==> config.mk <==
export PLATFORM = asap7
export DESIGN_NAME = router_fifo_pkt
export DESIGN_NICKNAME = d
export VERILOG_FILES = /design/src/rtl/router_fifo_pkt.sv
export SDC_FILE = /design/constraint.sdc
export NUM_CORES = 1
export LEC_CHECK = 0
export BUFFER_PORTS_ARGS = -buffer_cell BUFx2_ASAP7_75t_R
export CORE_MARGIN = 2
export CORE_UTILIZATION = 30
export CORNER = BC
export CTS_BUF_LIST = BUFx4_ASAP7_75t_R
export DETAILED_ROUTE_END_ITERATION = 16
export PLACE_DENSITY_LB_ADDON = 0.2
export SKIP_CTS_REPAIR_TIMING = 1
export SLEW_MARGIN = 15
export SYNTH_ARGS = -nofsm -noshare
export SYNTH_HDL_FRONTEND = slang
export SYNTH_SLANG_ARGS = --single-unit
==> constraint.sdc <==
# times in ps, capacitances in fF
create_clock -name clock -period 250 [get_ports clock]
set_input_delay 25 -clock clock [delete_from_list [all_inputs] [get_ports clock]]
set_output_delay 25 -clock clock [all_outputs]
set_load 1 [all_outputs]
==> src/rtl/router_fifo_pkt.sv <==
// rtl/router_fifo_pkt.sv - per-channel packet FIFO with header tagging and packet tracking
//
// Purpose: stores DATA_WIDTH-bit words plus a header tag for one router output channel,
// supports concurrent read/write, tracks the words left in the packet being read and
// reports occupancy flags. Optional sticky misuse flag built when ROUTER_FIFO_ERR_EN is defined.
//
// Ports:
//   clock          in   rising-edge clock
//   resetn         in   synchronous active-low reset
//   soft_reset     in   synchronous channel flush
//   write_enb      in   write request
//   data_in        in   write data
//   lfd_state      in   word written this cycle is a packet header
//   read_enb       in   read request
//   data_out       out  registered read data
//   sop_out        out  header tag of the word on data_out
//   empty          out  occupancy == 0
//   full           out  occupancy == DEPTH
//   almost_full    out  occupancy >= AFULL_LEVEL
//   count          out  current occupancy
//   pkt_remaining  out  words left in the packet being read
//   err            out  sticky misuse flag (0 unless ROUTER_FIFO_ERR_EN)

module router_fifo_pkt #(
   parameter int DATA_WIDTH  = 8,
   parameter int ADDR_WIDTH  = 4,
   parameter int AFULL_LEVEL = 14,
   parameter int LEN_LSB     = 2
) (
   input  logic                           clock,
   input  logic                           resetn,
   input  logic                           soft_reset,
   input  logic                           write_enb,
   input  logic [DATA_WIDTH-1:0]          data_in,
   input  logic                           lfd_state,
   input  logic                           read_enb,
   output logic [DATA_WIDTH-1:0]          data_out,
   output logic                           sop_out,
   output logic                           empty,
   output logic                           full,
   output logic                           almost_full,
   output logic [ADDR_WIDTH:0]            count,
   output logic [DATA_WIDTH-LEN_LSB:0]    pkt_remaining,
   output logic                           err
);

   localparam int DEPTH = 2 ** ADDR_WIDTH;
   localparam int PW    = DATA_WIDTH - LEN_LSB + 1;

   localparam logic [ADDR_WIDTH-1:0] PTR_ONE   = 1;
   localparam logic [ADDR_WIDTH:0]   CNT_ONE   = 1;
   localparam logic [ADDR_WIDTH:0]   CNT_DEPTH = (ADDR_WIDTH+1)'(DEPTH);
   localparam logic [ADDR_WIDTH:0]   CNT_AFULL = (ADDR_WIDTH+1)'(AFULL_LEVEL);
   localparam logic [PW-1:0]         PKT_ONE   = 1;

   logic [DATA_WIDTH:0]     mem_q [DEPTH];
   logic [ADDR_WIDTH-1:0]   wr_ptr_q, wr_ptr_d;
   logic [ADDR_WIDTH-1:0]   rd_ptr_q, rd_ptr_d;
   logic [ADDR_WIDTH:0]     count_q, count_d;
   logic [PW-1:0]           pkt_q, pkt_d;
   logic [DATA_WIDTH-1:0]   dout_q, dout_d;
   logic                    sop_q, sop_d;

   logic                    wr_acc, rd_acc;
   logic [DATA_WIDTH:0]     rd_word;

   assign empty       = (count_q == '0);
   assign full        = (count_q == CNT_DEPTH);
   assign almost_full = (count_q >= CNT_AFULL);
   assign count       = count_q;
   assign pkt_remaining = pkt_q;
   assign data_out    = dout_q;
   assign sop_out     = sop_q;

   // A write while full is dropped regardless of a same-cycle read.
   assign wr_acc  = write_enb & ~full;
   assign rd_acc  = read_enb & ~empty;
   assign rd_word = mem_q[rd_ptr_q];

   always_comb begin
      wr_ptr_d = wr_ptr_q;
      rd_ptr_d = rd_ptr_q;
      count_d  = count_q;
      pkt_d    = pkt_q;
      dout_d   = dout_q;
      sop_d    = sop_q;

      if (wr_acc) begin
         wr_ptr_d = wr_ptr_q + PTR_ONE;
      end

      if (rd_acc) begin
         rd_ptr_d = rd_ptr_q + PTR_ONE;
         dout_d   = rd_word[DATA_WIDTH-1:0];
         sop_d    = rd_word[DATA_WIDTH];
         // Header loads length plus one trailing parity word.
         if (rd_word[DATA_WIDTH]) begin
            pkt_d = {1'b0, rd_word[DATA_WIDTH-1:LEN_LSB]} + PKT_ONE;
         end else if (pkt_q != '0) begin
            pkt_d = pkt_q - PKT_ONE;
         end
      end else if (pkt_q == '0) begin
         // Outside a packet the output bus idles at zero.
         dout_d = '0;
         sop_d  = 1'b0;
      end

      case ({wr_acc, rd_acc})
         2'b10:   count_d = count_q + CNT_ONE;
         2'b01:   count_d = count_q - CNT_ONE;
         default: count_d = count_q;
      endcase

      if (soft_reset) begin
         wr_ptr_d = '0;
         rd_ptr_d = '0;
         count_d  = '0;
         pkt_d    = '0;
         dout_d   = '0;
         sop_d    = 1'b0;
      end
   end

   always_ff @(posedge clock) begin
      if (!resetn) begin
         wr_ptr_q <= '0;
         rd_ptr_q <= '0;
         count_q  <= '0;
         pkt_q    <= '0;
         dout_q   <= '0;
         sop_q    <= 1'b0;
      end else begin
         wr_ptr_q <= wr_ptr_d;
         rd_ptr_q <= rd_ptr_d;
         count_q  <= count_d;
         pkt_q    <= pkt_d;
         dout_q   <= dout_d;
         sop_q    <= sop_d;
      end
   end

   // Storage is never cleared; an empty FIFO hides stale contents.
   always_ff @(posedge clock) begin
      if (resetn && !soft_reset && wr_acc) begin
         mem_q[wr_ptr_q] <= {lfd_state, data_in};
      end
   end

`ifdef ROUTER_FIFO_ERR_EN
   logic err_q;

   always_ff @(posedge clock) begin
      if (!resetn || soft_reset) begin
         err_q <= 1'b0;
      end else if ((write_enb & full) | (read_enb & empty)) begin
         err_q <= 1'b1;
      end
   end

   assign err = err_q;
`else
   assign err = 1'b0;
`endif

endmodule

=== After elaboration in Yosys (flattened, before gate mapping) ===
Memory sizes are Yosys's and may differ from the RTL's. A register that Yosys moved wholly into a read port is not among the register bits.
Index checks and enable logic that the tools add are counted.

* Register bits: 29
* RAM bits: 144
* Bits of input ports: 14
* Output and inout bits: 25
* Word-level logic and storage cells: 44
* Memories: 1

* $add $sub $neg: 6
* Magnitude comparators: 1
* Eq/ne operators: 3
* Mux-type cells: 11
* Bitwise gates (word level): 5
* Reduce and logical (&&, ||, !) cells: 11

{| class="wikitable"
|+ Memory list
! name !! words !! width !! read ports !! clocked after memory_dff !! wr ports !! RTL line !! text
|-
| mem_q || 16 || 9 || 1 || 1 || 1 || 56 || <nowiki>logic [DATA_WIDTH:0] mem_q [DEPTH];</nowiki>
|}

{| class="wikitable"
|+ Operator list
! cell !! number
|-
| $mux 8 || 2
|-
| $mux 7 || 2
|-
| $pmux 5 s2 || 1
|-
| $add 4x1->4 const B || 2
|-
| $mux 4 || 2
|-
| $add 6x1->7 const B || 1
|-
| $logic_not 7->1 || 1
|-
| $reduce_bool 7->1 || 1
|-
| $sub 7x1->7 const B || 1
|-
| $reduce_bool 2->1 || 3
|-
| $add 5x1->5 const B || 1
|-
| $eq 5x5->1 const B || 1
|-
| $ge 5x4->1 const B || 1
|-
| $logic_not 5->1 || 1
|-
| $sub 5x1->5 const B || 1
|-
| $mux 1 || 4
|-
| $not 1->1 || 3
|-
| $and 1x1->1 || 2
|-
| $eq 2x1->1 const B || 1
|-
| $eq 2x2->1 const B || 1
|-
| $logic_and 1x1->1 || 2
|-
| $reduce_and 2->1 || 1
|-
| $reduce_or 2->1 || 1
|-
| $logic_not 1->1 || 1
|}

=== Longest topological paths before layout ===
Gate-level depths: netlist of run 1.

* Depth in word-level cells: 6
* Mapped depth: 11
* Depth with buffers taken out: 8

=== Least setup slack after synthesis of run 1 ===
Ideal clock, no wire load.

* Path type: register -> register
* Start: reg count_q[2], in the netlist count[2]
* End: reg count_q[4], in the netlist count[4]
* Library setup time: 15.0 ps
* Data arrival time: 221.2 ps
* Required time: 235.0 ps
* Setup slack: 13.7 ps
* Cell stages (with the launch flop): 10
* Path buffers: 1
* Clock period less this slack: 236.3 ps
* Cells stage by stage: DFFHQNx1 BUFx3 AND5x2 NOR2x2 AND2x2 FAx1 AND4x1 AO21x1 XNOR2x2 AND2x2

* Word-level cells in the longest chain between the ends: 5
* Elaborated cells between the ends (all ways): 12
* Those cells by class: add/sub (2); eq/ne (3); mux (1); bitwise (4); reduce/logical (2)

{| class="wikitable"
|+ RTL lines
! what !! RTL line !! text
|-
| from (decl) || 59 || <nowiki>logic [ADDR_WIDTH:0] count_q, count_d;</nowiki>
|-
| from (signal assigned) || 135 || <nowiki>count_q <= count_d;</nowiki>
|-
| $logic_not 5->1 * || 67 || <nowiki>assign empty = (count_q == '0);</nowiki>
|-
| net empty || 39 || <nowiki>output logic empty,</nowiki>
|-
| $not 1->1 * || 77 || <nowiki>assign rd_acc = read_enb & ~empty;</nowiki>
|-
| $and 1x1->1 * || 77 ||
|-
| $eq 2x1->1 or $eq 2x2->1 (tied branches) || 108 || <nowiki>case ({wr_acc, rd_acc})</nowiki>
|-
| $pmux 5 s2 or $reduce_bool 2->1 (tied branches) || - ||
|}

Mark *: on every way through the listed nets, which the timed path passes. The rest lies on a longest branch.
A chain may end at the register's enable or synchronous reset.

==> results.cfg, run 1 <==
[routing]
ant_nets = 0
vias_per_cell = 6.96
avgRoutedWirePerCell_um = 2.35
dr.pass1.iters = 3
wirelength_um = 2800
vias = 8295
drcViolationCount = 0
drt_iter0_markers = 139

[global_routing]
track_usage = 0.0559
grt_max_degree = 32
grt_pass1_wl_um = 4180
first_global_vias = 7389
grt.overflow.total = 0

[floorplan]
die_h_um = 24.5
io_pins = 39
coreArea_um2 = 413
die_area_um2 = 600
rows = 75
initial_core_util = 0.305
die_w_um = 24.5

[synthesis]
yosysMostFrequentCell = DFFHQNx1
synth_cells = 985
ys_async_sr_fraction = 0
synth.distinct_cells = 39
yosys_warnings = 1
yosysSeqAreaShare = 0.410
netlist_top_cells_area = DFFHQNx1 (41%), NAND2x1 (8.8%), AO21x1 (8.6%), OA211x2 (6.8%), OA21x2 (6.7%)
postSynthAreaPerCell_um2 = 0.128
syn-num-nets = 1000
synth_top_area_frac = 0.410
synthTopCellsByCount = DFFHQNx1 (177), NAND2x1 (127), AO21x1 (124)
synthFlopType = DFFHQNx1
synth-seq-cells = 177
synth_largest_area_cell = DFFHQNx1
syn-cell-area_um2 = 126

[timing]
relSlewSlack = 0.719
rsz0062_at_grt = true
worstMarginPinSlew_ps = 89.9
finalSetupViolCount = 0
tns_ps = 0
drv_slew = 0
finalCritPeriodShare = 0.998
post-route-min-period_ps = 250
timing.fmax_ghz = 4.01
final_hold_viol_count = 0
skew_ps = 4.78

[layout]
nFillCells = 1963
area.growth.synth_to_final_pct = 7.39
multiInputGateArea_um2 = 63.1
ff_latch_area_um2 = 51.6
post-route-cell-area_um2 = 135
insertedDiodeCount = 0
nets = 1044
drive_gt1_frac = 0.359

[setup_path]
start_kind = flop
cp_max_fo = 10
cp.required_ps = 300
path_class = flop to flop
cp_data_arrival_time_ps = 299
cp-end-kind = flop

[clocking]
cts_tree = done
cts.clk_slew.worst_paths_ps = 23
clk_path_buf_depth = 2
cts.sinks = 177
clk_latency_ps = 59
cts-buffers-inserted = 17
cts-root-buf = BUFx4
htreeDepth = 4

[placement]
io_buffers = 37
gp_congestion = 0.548
dpl.hpwl_um = 1930
place_area_um2 = 130

[min_path]
hp-start = data_in[0]
hp-class = input port to flop

[power]
peakVddDrop_mv = 3.79
powerDensity_nw_per_um2 = 16100
p_leak_nw = 96.4

[outcome]
status = complete, no violations

[flow_run]
maxCapViolCount = 0
-- worst paths after layout --
path	cells past startpoint	to	slack, ps
worst max-delay path	9	pkt_remaining[6]$_SDFFE_PP0P_	0.4
worst min-delay path	2	mem_q[5][0]$_DFFE_PP_	5
worst max register to register	9	pkt_remaining[6]$_SDFFE_PP0P_	0.4
worst min register to register	2	mem_q[10][0]$_DFFE_PP_	47
-- placed cells by master, fill, tap and decap left out, types with 19 or more instances in the layout --
master	Yosys	final
AND2x2	31	31
BUFx3	22	34
DFFHQNx1	177	176
AND3x1	23	22
INVx1	104	104
NOR2x1	81	81
NAND2x1	127	124
OA211x2	73	73
BUFx4	0	19
BUFx2	33	46
OA21x2	83	83
AO21x1	124	124
-- critical path: stages, from the launching register on --
cell and delay, ps:
DFFHQNx2 50, BUFx3 20, BUFx4f 18, NAND2x1 8, OA211x2 20, OA33x2 24
AND4x2 33, AND3x2 26, AND4x1 22, OA21x2 16
-- routing by layer --
layer / global-route usage / wire, um
M2: 0.142 / 1360
M4: 0.0147 / 133
M5: 0.00775 / 29
M3: 0.107 / 1280
M7: 0 / 0
M6: 0 / 0
-- where the power goes --
part	total (W)	switching (W)	internal, W
Sequential	0.00117	0.0000335	0.00113
Combinational	0.000412	0.000181	0.000231
Clock	0.000592	0.000388	0.000204
Total	0.00217	0.000602	0.00157
-- registers in the layout, summed over array words and instances (netlist names), named ones only --
signal	count
count	5
data_out	8
mem_q	144
pkt_remaining	7
rd_ptr_q	4
sop_out	1
wr_ptr_q	4
-- kinds of logic after synthesis --
| group | share of synthesized area |
|---|---|
| simple gates | 0.229 |
| compound gates | 0.247 |
| flops | 0.410 |
| buf+inv | 0.0904 |
| xor+xnor | 0.0218 |
| fa+ha+maj | 0.00162 |
| other cells | 0.000347 |
-- metrics by stage --
stage	utilization	hold slack (ps)	power, W	worst slack, ps	std cells
after floorplan	-	28.6	0.00156	13.7	985
after global placement	0.315	46.4	0.00162	1.77	1143
after detailed placement	0.315	46.1	0.00162	2.07	1143
after CTS	0.322	-2.48	0.00218	3.42	1175
after global routing	0.327	1.33	0.00224	-3.42	1192
final	0.327	4.84	0.00217	0.426	1192
-- cell type report --
cell class | instances | area share
Multi-Input combinational cell | 633 | 0.467
Sequential cell | 177 | 0.382
Tie cell | 1 | 0.000324
Tap cell | 150 | 0.0324
Inverter | 106 | 0.0352
Clock buffer | 19 | 0.0143
Timing Repair Buffer | 93 | 0.0623
Clock inverter | 13 | 0.00669
Power figures use the tool's default switching activity.
==> run 2: changes to the inputs <==
SETUP_SLACK_MARGIN = 15.0   (was not set)
==> results.cfg, run 2 (synthesis gave the netlist of run 1 again) <==
[routing]
ant_nets = 0
drt_iter0_markers = 152
vias = 8377
vias_per_cell = 6.96
avgRoutedWirePerCell_um = 2.34
drcViolationCount = 0
dr.pass1.iters = 4
wirelength_um = 2820

[placement]
gp_congestion = 0.551
place_area_um2 = 131
dpl.hpwl_um = 1920
io_buffers = 37

[layout]
nFillCells = 1940
drive_gt1_frac = 0.369
regMostFlops = mem_q
final_common_cell = DFFHQNx1
post-route-cell-area_um2 = 137
largest_reg_flops = 144
utilization = 0.332
nets = 1056
insertedDiodeCount = 0
final_cell_mix = DFFHQNx1 (175), NAND2x1 (125), AO21x1 (123)
area.growth.synth_to_final_pct = 9.06

[clocking]
cts.clk_slew.worst_paths_ps = 23
clk_latency_ps = 60
cts.sinks = 177
clk_path_buf_depth = 2
htreeDepth = 4
cts_tree = done
cts-root-buf = BUFx4
cts-buffers-inserted = 17

[min_path]
hp-class = input port to flop

[setup_path]
cp_data_arrival_time_ps = 294
cp_max_fo = 7
cp.required_ps = 301
cp-end-kind = flop
path_class = flop to flop
start_kind = flop

[floorplan]
die_area_um2 = 600
io_pins = 39
coreArea_um2 = 413
rows = 75
die_h_um = 24.5
die_w_um = 24.5
initial_core_util = 0.305

[timing]
final_hold_viol_count = 0
finalCritPeriodShare = 0.975
finalSetupViolCount = 0
relSlewSlack = 0.709
skew_ps = 5.38
drv_slew = 0
whs_ps = 7.54
worstMarginPinSlew_ps = 93.2
rsz0062_at_grt = true
timing.fmax_ghz = 4.10
post-route-min-period_ps = 244

[power]
total_power_w = 0.00220
p_leak_nw = 100
peakVddDrop_mv = 3.80
powerDensity_nw_per_um2 = 16000

[outcome]
status = complete, no violations

[global_routing]
first_global_vias = 7185
grt_pass1_wl_um = 4130
grt_max_degree = 33
track_usage = 0.0558
grt.overflow.total = 0

[flow_run]
maxCapViolCount = 0
-- run 2: cell type report --
cell class	instances	area [um2]	area share
inverter	106	4.75	0.0346
timing repair buffer	105	10.0	0.0731
multi-input combinational	633	63.5	0.462
tie	1	0.0437	0.000319
clock inverter	14	1.14	0.00828
sequential	177	51.6	0.376
tap	150	4.37	0.0319
clock buffer	18	1.84	0.0134
-- run 2: routing by layer --
| layer | vias up | GRT usage | wire (um) | part of all wire |
|---|---|---|---|---|
| M1 | 3381 | - | - | - |
| M2 | 4699 | 0.146 | 1380 | 0.49 |
| M3 | 269 | 0.102 | 1250 | 0.44 |
| M4 | 28 | 0.0154 | 155 | 0.055 |
| M5 | 0 | 0.00862 | 31 | 0.011 |
| M6 | 0 | 0 | 0 | 0 |
| M7 | - | 0 | 0 | 0 |
-- run 2: metrics by stage --
step / instances / TNS, ps / worst slack (ps)
final: 1204 / 0 / 6.20
after global routing: 1204 / 0 / 3.62
after CTS: 1177 / -0.631 / -0.631
after detailed placement: 1145 / -1.60 / -1.60
after global placement: 1145 / -1.62 / -1.62
after floorplan: 985 / 0 / 15.8
-- run 2: path summary, 6_finish.rpt --
kind,startpoint,to,slack (ps),cells past startpoint
worst max-delay path,flop,pkt_remaining[6]$_SDFFE_PP0P_,6,9
worst min register to register,sop_out$_SDFFE_PP0P_,sop_out$_SDFFE_PP0P_,46,2
worst max register to register,flop,pkt_remaining[6]$_SDFFE_PP0P_,6,9
worst min-delay path,soft_reset,sop_out$_SDFFE_PP0P_,8,5
-- run 2: report_power, final --
part           internal (W)  switching, W
logic              0.000237      0.000180
clock network      0.000203      0.000406
registers           0.00113     0.0000338
-- run 2: critical path, cell delays in order, from the launching register on --
cell and delay (ps):
DFFHQNx2 47, BUFx6f 19, BUFx6f 17, NAND2x1 7, OA211x2 20, OA33x2 24, AND4x2 33, AND3x4 23
AND4x1 22, OA21x2 16
